File: config.mk
export PLATFORM = asap7
export DESIGN_NAME = uart_tx_framer_flat
export DESIGN_NICKNAME = d
export VERILOG_FILES = /design/src/rtl/uart_pkg.sv /design/src/rtl/uart_tx_framer_if.sv /design/src/rtl/uart_tx_fifo.sv /design/src/rtl/uart_tx_framer.sv /design/src/flat_wrapper.sv
export SDC_FILE = /design/constraint.sdc
export NUM_CORES = 1
export LEC_CHECK = 0
export ABC_CLOCK_PERIOD_IN_PS = 310
export BUFFER_PORTS_ARGS = -buffer_cell BUFx2_ASAP7_75t_R
export CAP_MARGIN = 15
export CORE_AREA = 3 3 11.6 11.8
export CORNER = BC
export DETAILED_ROUTE_END_ITERATION = 8
export DIE_AREA = 0 0 14.6 14.8
export HOLD_SLACK_MARGIN = 15.0
export PLACE_DENSITY = 0.92
export SLEW_MARGIN = 5
export SYNTH_ARGS = -nofsm -noshare
export SYNTH_HDL_FRONTEND = slang
export SYNTH_SLANG_ARGS = --single-unit
export TNS_END_PERCENT = 10
File: constraint.sdc
# times in ps, capacitances in fF
create_clock -name iCE_CLK -period 310 [get_ports iCE_CLK]
set_input_delay 31 -clock iCE_CLK [delete_from_list [all_inputs] [get_ports iCE_CLK]]
set_output_delay 31 -clock iCE_CLK [all_outputs]
set_load 0.5 [all_outputs]
File: src/rtl/uart_pkg.sv
// Shared types and constants for the buffered 8N1 UART transmitter.
package uart_pkg;

  typedef enum logic [1:0] {
    IDLE  = 2'd0,
    START = 2'd1,
    DATA  = 2'd2,
    STOP  = 2'd3
  } tx_state_t;

  localparam int DATA_BITS            = 8;
  localparam int DEFAULT_CLKS_PER_BIT = 1250;  // 12 MHz / 9600 baud

endpackage

File: src/rtl/uart_tx_framer_if.sv
// Byte push handshake between upstream logic and the UART transmitter.
interface uart_tx_framer_if;

  logic [7:0] TX_BYTE;
  logic       TX_VALID;
  logic       TX_READY;

  modport master (output TX_BYTE, output TX_VALID, input  TX_READY);
  modport slave  (input  TX_BYTE, input  TX_VALID, output TX_READY);

endinterface

File: src/rtl/uart_tx_fifo.sv
// DEPTH x 8 synchronous FIFO with count-based full/empty flags.
module uart_tx_fifo #(
  parameter int DEPTH = 4
) (
  input  logic       i_clk,
  input  logic       i_rst,
  input  logic       i_push,
  input  logic [7:0] i_data,
  input  logic       i_pop,
  output logic [7:0] o_data,
  output logic       o_full,
  output logic       o_empty
);

  localparam int PW = $clog2(DEPTH);
  localparam int CW = PW + 1;

  logic [7:0]    r_mem [DEPTH];
  logic [PW-1:0] r_wr_ptr;
  logic [PW-1:0] r_rd_ptr;
  logic [CW-1:0] r_count;
  logic          w_push;
  logic          w_pop;

  assign o_full  = (r_count == CW'(DEPTH));
  assign o_empty = (r_count == CW'(0));
  assign w_push  = i_push & ~o_full;
  assign w_pop   = i_pop & ~o_empty;
  assign o_data  = r_mem[r_rd_ptr];

  // storage array, data only, not cleared by reset
  always_ff @(posedge i_clk) begin
    if (w_push) begin
      r_mem[r_wr_ptr] <= i_data;
    end
  end

  // pointers and occupancy; simultaneous push and pop leaves count unchanged
  always_ff @(posedge i_clk) begin
    if (i_rst) begin
      r_wr_ptr <= PW'(0);
      r_rd_ptr <= PW'(0);
      r_count  <= CW'(0);
    end else begin
      if (w_push) begin
        r_wr_ptr <= r_wr_ptr + PW'(1);
      end
      if (w_pop) begin
        r_rd_ptr <= r_rd_ptr + PW'(1);
      end
      case ({w_push, w_pop})
        2'b10:   r_count <= r_count + CW'(1);
        2'b01:   r_count <= r_count - CW'(1);
        default: r_count <= r_count;
      endcase
    end
  end

endmodule

File: src/rtl/uart_tx_framer.sv
// Buffered 8N1 UART transmitter: FIFO-fed start/data/stop serialiser that
// chains queued frames with no idle gap.
module uart_tx_framer
  import uart_pkg::*;
#(
  parameter int CLKS_PER_BIT = DEFAULT_CLKS_PER_BIT,
  parameter int DEPTH        = 4,
  parameter int STOP_BITS    = 1
) (
  input  logic              iCE_CLK,
  input  logic              RST,
  uart_tx_framer_if.slave   tx_if,
  output logic              TX,
  output logic              BUSY,
  output logic              TX_DONE
);

  localparam int BW = (CLKS_PER_BIT > 1) ? $clog2(CLKS_PER_BIT) : 1;
  localparam logic [BW-1:0] BAUD_LAST = BW'(CLKS_PER_BIT - 1);
  localparam logic [BW-1:0] BAUD_PRE  = BW'(CLKS_PER_BIT - 2);
  localparam logic [2:0]    IDX_LAST  = 3'(DATA_BITS - 1);
  localparam logic [2:0]    STOP_LAST = 3'(STOP_BITS - 1);

  tx_state_t     r_state;
  tx_state_t     w_state_next;
  logic [BW-1:0] r_baud;
  logic [BW-1:0] w_baud_next;
  logic [2:0]    r_idx;
  logic [2:0]    w_idx_next;
  logic [2:0]    w_idx_inc;
  logic [7:0]    r_shift;
  logic [7:0]    w_shift_next;
  logic          r_tx;
  logic          w_tx_next;
  logic          r_done;
  logic          w_done_next;
  logic          w_bit_end;
  logic          w_pop;
  logic          w_push;
  logic          w_full;
  logic          w_empty;
  logic [7:0]    w_fifo_data;

  assign w_push         = tx_if.TX_VALID & ~w_full;
  assign tx_if.TX_READY = ~w_full;
  assign TX             = r_tx;
  assign TX_DONE        = r_done;
  assign BUSY           = (r_state != IDLE) | ~w_empty;
  assign w_bit_end      = (r_baud == BAUD_LAST);
  assign w_idx_inc      = r_idx + 3'd1;

  uart_tx_fifo #(.DEPTH(DEPTH)) u_fifo (
    .i_clk   (iCE_CLK),
    .i_rst   (RST),
    .i_push  (w_push),
    .i_data  (tx_if.TX_BYTE),
    .i_pop   (w_pop),
    .o_data  (w_fifo_data),
    .o_full  (w_full),
    .o_empty (w_empty)
  );

  // next-state, baud/bit counters, shifter and line level
  always_comb begin
    w_state_next = r_state;
    w_baud_next  = r_baud;
    w_idx_next   = r_idx;
    w_shift_next = r_shift;
    w_tx_next    = r_tx;
    w_done_next  = 1'b0;
    w_pop        = 1'b0;
    case (r_state)
      IDLE: begin
        w_baud_next = BW'(0);
        w_idx_next  = 3'd0;
        if (!w_empty) begin
          w_pop        = 1'b1;
          w_shift_next = w_fifo_data;
          w_tx_next    = 1'b0;
          w_state_next = START;
        end else begin
          w_tx_next    = 1'b1;
          w_state_next = IDLE;
        end
      end
      START: begin
        if (w_bit_end) begin
          w_baud_next  = BW'(0);
          w_idx_next   = 3'd0;
          w_tx_next    = r_shift[0];
          w_state_next = DATA;
        end else begin
          w_baud_next = r_baud + BW'(1);
        end
      end
      DATA: begin
        if (w_bit_end) begin
          w_baud_next = BW'(0);
          if (r_idx == IDX_LAST) begin
            w_idx_next   = 3'd0;
            w_tx_next    = 1'b1;
            w_state_next = STOP;
          end else begin
            w_idx_next = w_idx_inc;
            w_tx_next  = r_shift[w_idx_inc];
          end
        end else begin
          w_baud_next = r_baud + BW'(1);
        end
      end
      STOP: begin
        // in STOP the bit index counts stop bits; TX_DONE is raised one
        // cycle early so the registered pulse covers the final stop cycle
        if (w_bit_end) begin
          w_baud_next = BW'(0);
          if (r_idx == STOP_LAST) begin
            w_idx_next = 3'd0;
            if (!w_empty) begin
              w_pop        = 1'b1;
              w_shift_next = w_fifo_data;
              w_tx_next    = 1'b0;
              w_state_next = START;
            end else begin
              w_tx_next    = 1'b1;
              w_state_next = IDLE;
            end
          end else begin
            w_idx_next = w_idx_inc;
          end
        end else begin
          w_baud_next = r_baud + BW'(1);
          if ((r_baud == BAUD_PRE) && (r_idx == STOP_LAST)) begin
            w_done_next = 1'b1;
          end else begin
            w_done_next = 1'b0;
          end
        end
      end
      default: begin
        w_state_next = IDLE;
        w_tx_next    = 1'b1;
      end
    endcase
  end

  // state and datapath registers
  always_ff @(posedge iCE_CLK) begin
    if (RST) begin
      r_state <= IDLE;
      r_baud  <= BW'(0);
      r_idx   <= 3'd0;
      r_shift <= 8'd0;
      r_tx    <= 1'b1;
      r_done  <= 1'b0;
    end else begin
      r_state <= w_state_next;
      r_baud  <= w_baud_next;
      r_idx   <= w_idx_next;
      r_shift <= w_shift_next;
      r_tx    <= w_tx_next;
      r_done  <= w_done_next;
    end
  end

endmodule

File: src/flat_wrapper.sv
// flat-port wrapper written by rule: the top's interface ports become plain ports
module uart_tx_framer_flat import uart_pkg::*;
#(
  parameter int CLKS_PER_BIT = DEFAULT_CLKS_PER_BIT,
  parameter int DEPTH        = 4,
  parameter int STOP_BITS    = 1
)
  (iCE_CLK, RST, TX, BUSY, TX_DONE, tx_if_TX_BYTE, tx_if_TX_VALID, tx_if_TX_READY);
  uart_tx_framer_if tx_if_i ();
  input  logic iCE_CLK;
  input  logic RST;
  output logic TX;
  output logic BUSY;
  output logic TX_DONE;
  input wire logic [$bits(tx_if_i.TX_BYTE)-1:0] tx_if_TX_BYTE;
  input wire logic [$bits(tx_if_i.TX_VALID)-1:0] tx_if_TX_VALID;
  output wire logic [$bits(tx_if_i.TX_READY)-1:0] tx_if_TX_READY;
  assign tx_if_i.TX_BYTE = tx_if_TX_BYTE;
  assign tx_if_i.TX_VALID = tx_if_TX_VALID;
  assign tx_if_TX_READY = tx_if_i.TX_READY;
  uart_tx_framer #(.CLKS_PER_BIT(CLKS_PER_BIT), .DEPTH(DEPTH), .STOP_BITS(STOP_BITS)) u_core (.iCE_CLK(iCE_CLK), .RST(RST), .tx_if(tx_if_i), .TX(TX), .BUSY(BUSY), .TX_DONE(TX_DONE));
endmodule
==> metrics.yaml, run 1 <==
status:
  status: "completed"
finish:
  nNetsFinal: 405
  finalNonFillerCells: 459
  multiInputGateArea_um2: 23.82
  syn_to_final_growth_pct: 7.281
  final_util: 0.7099
  num_antenna_cells: 0
  final-seq-area_um2: 19.54
  n_fill_cell: 379
  drive_above_1_share: 0.2846
timing:
  relSlewSlack: 0.6442
  rsz0062_at_grt: "false"
  hold_violations: 0
  finalCritPeriodShare: 0.7722
  drv_slew: 0
  timing.final.ws_setup_ps: 70.62
  period_minus_slack_ps: 239.4
  clock.fmax_ghz: 4.177
  setup_violations: 0
  fin_skew_ps: 4.147
  fin_tns_setup_ps: 0
  tightest_slew_ps: 113.9
  worst_hold_slack_ps: 18.82
floorplanning:
  placement_rows: 31
  die_area_um2: 216.1
  io-pin-count: 15
  start_util: 0.6617
  core-area_um2: 71.41
  die_width_um: 14.60
  die_h_um: 14.80
grt:
  first_global_vias: 2903
  grt_pass1_wl_mm: 1.247
  grt_max_degree: 33
  grt_use_total: 0.04273
  grt.overflow.total: 0
cts:
  clk_latency_ps: 45
  htreeDepth: 3
  clkSlewWorstSetupHoldPaths_ps: 24
  cts_resized: 0
  numCtsBuffers: 9
  cts.path.max_buffers: 2
  cts_tree: "done"
  clock-root-buffer: "BUFx2"
  cts.sinks: 67
worst_setup_path:
  path_max_fanout: 20
  critPathKind: "register to register"
  rr_startpoint: "u_core.r_state[1]"
  critical_path.startpoint: "u_core.r_state[1]"
  critPathCaptureType: "register"
  crit_arrival_ps: 277
  cp_data_required_time_ps: 347
  critPathLaunchType: "register"
logic_synthesis:
  synth_ff_type: "DFFHQNx1"
  yosys_warnings: 1
  ys_ff_latch: 67
  syn_inst: 372
  async_reset_ff_frac: 0
  ys_types: 33
  syn_area_per_cell_um2: 0.1270
  netlist_area_um2: 47.25
  seq_area_frac_synth: 0.4135
  synth.net_count: 383
placed_design:
  detailed_place_hpwl_um: 511.9
  post-place-cells: 428
  dp_slack_ps: 68.15
  gp_congestion: 0.5305
  port_buffers: 14
pwr:
  power.density_nw_per_um2: 23130
  p_leak_nw: 30.38
  ir_worst_vdd_v: 0.005108
route:
  firstDrtPassIters: 2
  drt_iter0_markers: 46
  drc: 0
  drtAntennaViolNets: 0
  wire_per_inst_um: 1.573
  vias: 3058
  vias_per_cell: 6.662
  routed_wirelength_um: 722
min_path:
  hold_path.class: "input pin to register"
  hp-start: "RST"
job:
  maxCapViolations: 0
[through the flow]
step                      power, mW  cell area (um2)
after floorplan              0.9727            47.25
after global placement       0.9674            48.07
after detailed placement     0.9734            48.07
after CTS                     1.175            50.69
after global routing          1.213            50.69
final                         1.173            50.69
[cell type report]
| type | instances | share of cell area |
|---|---|---|
| Clock buffer | 13 | 0.02588 |
| Clock inverter | 1 | 0.001438 |
| Inverter | 39 | 0.03365 |
| Multi-Input combinational cell | 244 | 0.4699 |
| Sequential cell | 67 | 0.3854 |
| Tap cell | 62 | 0.03566 |
| Timing Repair Buffer | 33 | 0.04803 |
[state kept, by name, indices dropped and copies added (netlist names), named ones only]
register / flops
u_core.TX: 1
u_core.TX_DONE: 1
u_core.r_baud: 11
u_core.r_idx: 3
u_core.r_shift: 8
u_core.r_state: 2
u_core.u_fifo.r_count: 3
u_core.u_fifo.r_mem: 32
u_core.u_fifo.r_rd_ptr: 2
u_core.u_fifo.r_wr_ptr: 2
[worst max-delay path, stage by stage, from the launching register on]
cell	delay, ps
DFFHQNx1	64
OR2x2	30
OR2x2	19
OA211x2	35
NAND2x2	37
OA21x2	26
OA211x2	18
[cell usage after synthesis, drive strengths merged, types with 2 or more instances]
cell    count  area (um2)
AND3       25       2.260
INV        39       1.706
OA21       15       1.531
OR5         3      0.3499
DFFHQN     67       19.54
XNOR2       3      0.5103
AOI21       6      0.6998
AO32        2      0.2333
NOR2       31       2.712
OR2         9      0.7873
OA211      22       2.566
OAI21       3      0.3499
AND2       11       1.021
BUF        22       2.187
OR3        13       1.137
XOR2        2      0.3353
NAND2      41       3.645
OR4         6      0.6124
AO21       45       3.937
AND4        2      0.2041
[what timing repair did]
item	CTS	global route
hold endpoints to repair	37	0
setup buffers	0	0
hold buffers	17	0
[where the power goes]
group          internal (mW)  total, mW  switching (mW)
sequential             0.457      0.528          0.0706
clock                 0.0953      0.207           0.111
combinational          0.235      0.438           0.203
[placed cells by master, fill, tap and decap left out, drive strengths merged]
master,n
DFFHQN,67
BUF,46
AO21,45
NAND2,41
INV,40
NOR2,31
AND3,25
OA211,22
OA21,15
OR3,13
AND2,11
OR2,9
AOI21,6
OR4,6
OR5,3
OAI21,3
XNOR2,3
AO32,2
AND4,2
XOR2,2
NOR3,1
AND5,1
NAND3,1
AO221,1
AOI211,1
[worst paths after layout]
kind | to | slack (ps) | depth (start not counted)
setup reg to reg | u_core.u_fifo.r_count[2] | 71 | 6
setup / recovery | u_core.u_fifo.r_count[2] | 71 | 6
hold / removal | u_core.u_fifo.r_wr_ptr[0] | 19 | 3
hold reg to reg | register | 44 | 3
[cell families after synthesis]
| logic type | after synthesis | synth area share |
|---|---|---|
| buffers and inverters | 61 | 0.08238 |
| AO/OA/AOI/OAI | 95 | 0.2039 |
| flip-flops | 67 | 0.4135 |
| XOR/XNOR | 5 | 0.01790 |
| AND/OR/NAND/NOR | 144 | 0.2823 |
[routing by layer]
metal	GRT usage	wire [um]	vias up	part of all wire
M1	-	-	1287	-
M2	0.09476	301	1636	0.42
M3	0.08174	345	121	0.48
M4	0.01572	57	14	0.079
M5	0.01525	18	0	0.025
M6	0	0	0	0
M7	0	0	-	0
No activity file was read; power rests on OpenSTA's default activity.
==> run 2: changes to the inputs <==
--- a/config.mk
+++ b/config.mk
@@ -5,15 +5,15 @@
 export SDC_FILE = /design/constraint.sdc
 export NUM_CORES = 1
 export LEC_CHECK = 0
-export ABC_CLOCK_PERIOD_IN_PS = 310
+export ABC_CLOCK_PERIOD_IN_PS = 220
 export BUFFER_PORTS_ARGS = -buffer_cell BUFx2_ASAP7_75t_R
 export CAP_MARGIN = 15
-export CORE_AREA = 3 3 11.6 11.8
+export CORE_AREA = 3 3 12.4 12.6
 export CORNER = BC
 export DETAILED_ROUTE_END_ITERATION = 8
-export DIE_AREA = 0 0 14.6 14.8
+export DIE_AREA = 0 0 15.4 15.6
 export HOLD_SLACK_MARGIN = 15.0
-export PLACE_DENSITY = 0.92
+export PLACE_DENSITY = 0.83
 export SLEW_MARGIN = 5
 export SYNTH_ARGS = -nofsm -noshare
 export SYNTH_HDL_FRONTEND = slang
==> constraint.sdc (replaced) <==
# times in ps, capacitances in fF
create_clock -name iCE_CLK -period 220 [get_ports iCE_CLK]
set_input_delay 22 -clock iCE_CLK [delete_from_list [all_inputs] [get_ports iCE_CLK]]
set_output_delay 22 -clock iCE_CLK [all_outputs]
set_load 0.5 [all_outputs]
==> metrics.yaml, run 2 (synthesis results as in run 1) <==
floorplanning:
  core-area_um2: 85.76
  placement_rows: 34
  start_util: 0.5510
  die_width_um: 15.40
  die_h_um: 15.60
  io-pin-count: 15
  die_area_um2: 240.2
grt:
  grt_use_total: 0.04019
  grt_max_degree: 33
  grt_pass1_wl_mm: 1.324
  first_global_vias: 3093
  grt.overflow.total: 0
finish:
  multiInputGateArea_um2: 23.82
  final_area_um2: 53.71
  final_common_cell: "DFFHQNx1"
  num_antenna_cells: 0
  reg_top3: "u_core.u_fifo.r_mem x32, u_core.r_baud x11, u_core.r_shift x8"
  nNetsFinal: 441
  syn_to_final_growth_pct: 13.67
  n_fill_cell: 443
  finalNonFillerCells: 502
  largest_reg_flops: 32
  layout_common_cells: "DFFHQNx1, BUFx2, AO21x1"
  final-seq-area_um2: 19.54
  drive_above_1_share: 0.3456
  top_register: "u_core.u_fifo.r_mem"
route:
  vias_per_cell: 6.436
  firstDrtPassIters: 2
  drtAntennaViolNets: 0
  drt_iter0_markers: 72
  drc: 0
  wire_per_inst_um: 1.554
  routed_wirelength_um: 780
  vias: 3231
timing:
  timing.final.ws_setup_ps: 7.560
  drv_slew: 0
  tightest_slew_ps: 81.57
  period_minus_slack_ps: 212.4
  clock.fmax_ghz: 4.707
  relSlewSlack: 0.7451
  hold_violations: 0
  fin_skew_ps: 3.915
  rsz0062_at_grt: "false"
  fin_tns_setup_ps: 0
  setup_violations: 0
  finalCritPeriodShare: 0.9656
cts:
  numCtsBuffers: 9
  clkSlewWorstSetupHoldPaths_ps: 25
  cts.path.max_buffers: 2
  cts_tree: "done"
  cts_setup_buffers: 0
  clk_latency_ps: 46
  cts.sinks: 67
  htreeDepth: 3
  clock-root-buffer: "BUFx2"
pwr:
  power.density_nw_per_um2: 31670
  ir_worst_vdd_v: 0.01078
  power_mw: 1.701
  p_leak_nw: 33.26
worst_setup_path:
  crit_arrival_ps: 250
  path_max_fanout: 17
  critPathCaptureType: "register"
  critPathLaunchType: "register"
  cp_data_required_time_ps: 258
  critPathKind: "register to register"
status:
  status: "completed"
placed_design:
  post-place-cells: 452
  dp_slack_ps: 9.069
  port_buffers: 14
  place_area_um2: 49.82
  gp_congestion: 0.5208
  detailed_place_hpwl_um: 532.4
min_path:
  hold_path.class: "input pin to register"
job:
  maxCapViolations: 0
==> run 2: where the power goes <==
part,total (mW),switching [mW],leakage (nW),internal [mW]
registers,0.728,0.0836,10.5,0.644
logic,0.695,0.320,21.8,0.375
clock network,0.278,0.158,0.930,0.120
total,1.70,0.561,33.3,1.14
==> run 2: final cells by class <==
cell class,instances,area share
Clock buffer,14,0.02362
Multi-Input combinational cell,244,0.4435
Tap cell,68,0.03692
Timing Repair Buffer,69,0.09908
Sequential cell,67,0.3637
Clock inverter,1,0.001357
Inverter,39,0.03176
==> run 2: stage by stage <==
stage,utilization,hold WS (ps)
after floorplan,-,25.58
after global placement,0.5809,41.35
after detailed placement,0.5809,41.52
after CTS,0.6263,18.76
after global routing,0.6263,18.75
final,0.6263,21.50
==> run 2: critical path: stages (launching register included) <==
cell and delay, ps:
DFFHQNx1 53, OR2x2 26, OR2x2 19, OA211x2 30, NAND2x2 28, OA21x2 25, OA211x2 18
==> run 2: final timing paths <==
path,slack [ps],from,to,cells after the start
worst max-delay path,8,u_core.r_state[1],u_core.u_fifo.r_count[2],6
worst min-delay path,21,RST,u_core.r_idx[1],4
worst max register to register,8,u_core.r_state[1],u_core.u_fifo.r_count[2],6
worst min register to register,43,u_core.u_fifo.r_rd_ptr[1],register,3
==> run 2: routing by layer <==
layer	share of wire	vias up	GRT usage	wire (um)
M7	0	-	0	0
M6	0	0	0	0
M5	0.021	0	0.01363	16
M4	0.073	16	0.01596	57
M3	0.49	112	0.07972	383
M2	0.41	1741	0.08555	323
M1	-	1362	-	-
==> run 2: repair_timing <==
item | in CTS | in global routing
hold endpoints to repair | 40 | 0
hold buffers | 35 | 0
resized for setup | 0 | 0
==> run 3: changes to the inputs <==
--- a/config.mk
+++ b/config.mk
@@ -5,15 +5,15 @@
 export SDC_FILE = /design/constraint.sdc
 export NUM_CORES = 1
 export LEC_CHECK = 0
-export ABC_CLOCK_PERIOD_IN_PS = 220
+export ABC_CLOCK_PERIOD_IN_PS = 240
 export BUFFER_PORTS_ARGS = -buffer_cell BUFx2_ASAP7_75t_R
 export CAP_MARGIN = 15
-export CORE_AREA = 3 3 12.4 12.6
+export CORE_AREA = 3 3 12 12.2
 export CORNER = BC
 export DETAILED_ROUTE_END_ITERATION = 8
-export DIE_AREA = 0 0 15.4 15.6
+export DIE_AREA = 0 0 15 15.2
 export HOLD_SLACK_MARGIN = 15.0
-export PLACE_DENSITY = 0.83
+export PLACE_DENSITY = 0.86
 export SLEW_MARGIN = 5
 export SYNTH_ARGS = -nofsm -noshare
 export SYNTH_HDL_FRONTEND = slang
==> constraint.sdc (replaced) <==
# times in ps, capacitances in fF
create_clock -name iCE_CLK -period 240 [get_ports iCE_CLK]
set_input_delay 24 -clock iCE_CLK [delete_from_list [all_inputs] [get_ports iCE_CLK]]
set_output_delay 24 -clock iCE_CLK [all_outputs]
set_load 0.5 [all_outputs]
==> metrics.yaml, run 3 (synthesis results as in run 1) <==
timing:
  hold_violations: 0
  fin_tns_setup_ps: 0
  relSlewSlack: 0.7677
  finalCritPeriodShare: 0.9343
  period_minus_slack_ps: 224.2
  drv_slew: 0
  rsz0062_at_grt: "false"
  clock.fmax_ghz: 4.460
  setup_violations: 0
  tightest_slew_ps: 74.33
  fin_skew_ps: 3.716
finish:
  nNetsFinal: 425
  layout_common_cells: "DFFHQNx1, BUFx2, AO21x1"
  num_antenna_cells: 0
  top_register: "u_core.u_fifo.r_mem"
  multiInputGateArea_um2: 23.82
  final_common_cell: "DFFHQNx1"
  drive_above_1_share: 0.3206
  largest_reg_flops: 32
  final-seq-area_um2: 19.54
  syn_to_final_growth_pct: 10.86
  n_fill_cell: 429
  final_area_um2: 52.39
  reg_top3: "u_core.u_fifo.r_mem x32, u_core.r_baud x11, u_core.r_shift x8"
  final_util: 0.6559
cts:
  cts.path.max_buffers: 2
  cts_resized: 0
  clock-root-buffer: "BUFx2"
  clk_latency_ps: 46
  clkSlewWorstSetupHoldPaths_ps: 23
  numCtsBuffers: 9
  cts.sinks: 67
  htreeDepth: 3
  cts_tree: "done"
worst_setup_path:
  critPathKind: "register to register"
  crit_top_cell: "OR2x2"
  path_max_fanout: 20
  critPathBufInv: 0
  crit_arrival_ps: 262
  crit_chain: "OR2x2 > OR2x2 > OA211x2 > NAND2x2 > XOR2x1 > AND2x2"
  critPathCaptureType: "register"
  r2r_slack_ps: 16
  cp_slowest_stage_delay_ps: 53
  cp_data_required_time_ps: 278
  critPathLaunchType: "register"
  crit_family: "simple AND/OR/NAND/NOR gates"
  crit_path_top_delay_cell: "DFFHQNx1"
placed_design:
  detailed_place_hpwl_um: 522.2
  place_area_um2: 49.15
  port_buffers: 14
  gp_congestion: 0.5465
floorplanning:
  io-pin-count: 15
  die_area_um2: 228.0
  die_width_um: 15
  core-area_um2: 79.87
  start_util: 0.5916
  die_h_um: 15.20
  placement_rows: 33
route:
  drc: 0
  drtAntennaViolNets: 0
  vias_per_cell: 6.479
  drt_iter0_markers: 76
  routed_wirelength_um: 754
  wire_per_inst_um: 1.558
  vias: 3136
  firstDrtPassIters: 4
pwr:
  power.density_nw_per_um2: 29060
  p_leak_nw: 32.00
  pwr-share-comb: 0.392
  internal-power_mw: 1.018
  power.switching_mw: 0.5041
  pwr-share-seq: 0.440
  ir_worst_vdd_v: 0.007161
  clkPwrFrac: 0.168
  swShare: 0.3312
grt:
  grt_pass1_wl_mm: 1.272
  grt_use_total: 0.04103
  first_global_vias: 2926
  grt.overflow.total: 0
  grt_max_degree: 33
status:
  status: "completed"
job:
  maxCapViolations: 0
min_path:
  hold_path.class: "input pin to register"
run 3: final timing paths:
kind                                                start                        end  depth (start not counted)
worst min register to register  u_core.u_fifo.r_rd_ptr[1]                   register                          3
worst min-delay path                     tx_if_TX_BYTE[1]  u_core.u_fifo.r_mem[1][1]                          4
worst max register to register          u_core.r_state[1]  u_core.u_fifo.r_rd_ptr[0]                          6
worst max-delay path                    u_core.r_state[1]  u_core.u_fifo.r_rd_ptr[0]                          6
run 3: stage by stage:
stage / total power [mW] / cells / hold WS (ps) / setup WS [ps]
4_1_cts: 1.524 / 478 / 15.40 / 16.22
3_5_place_dp: 1.274 / 443 / 43.57 / 14.21
3_3_place_gp: 1.265 / 443 / 43.33 / 17.48
2_1_floorplan: 1.256 / 372 / 27.58 / 34.13
6_report: 1.522 / 484 / 18.04 / 15.77
5_1_grt: 1.574 / 484 / 15.61 / 8.606
run 3: power groups by stage:
stage | Combinational (mW) | Sequential [mW] | Clock, mW
finish | 0.597 | 0.669 | 0.256
global route | 0.626 | 0.676 | 0.271
CTS | 0.597 | 0.670 | 0.257
detailed placement | 0.587 | 0.687 | 0
global placement | 0.580 | 0.685 | 0
floorplan | 0.580 | 0.676 | 0
run 3: worst register-to-register path: cells and delay by family, from the launching register on:
family / cells / stage delay, ps
XOR/XNOR: 1 / 28
flip-flops: 1 / 53
AO/OA/AOI/OAI: 1 / 35
AND/OR/NAND/NOR: 4 / 102
run 3: timing repair:
action / in CTS / in global routing
hold buffers: 20 / 6
hold endpoints to repair: 39 / 13
setup endpoints to repair: 0 / 0
setup buffers: 0 / 0
run 3: layout make-up:
type | instances | area share
clock buffers | 14 | 0.02421
clock inverters | 1 | 0.001392
inverters | 39 | 0.03256
multi-input cells | 244 | 0.4548
flip-flops and latches | 67 | 0.3729
well taps | 66 | 0.03674
repair buffers | 53 | 0.07737
run 3: routing by layer:
metal	vias to the layer above	wire length, um	global-route usage
M7	-	0	0
M6	0	0	0
M5	0	16	0.01175
M4	10	66	0.02095
M3	122	357	0.07986
M2	1676	315	0.08703
M1	1328	-	-
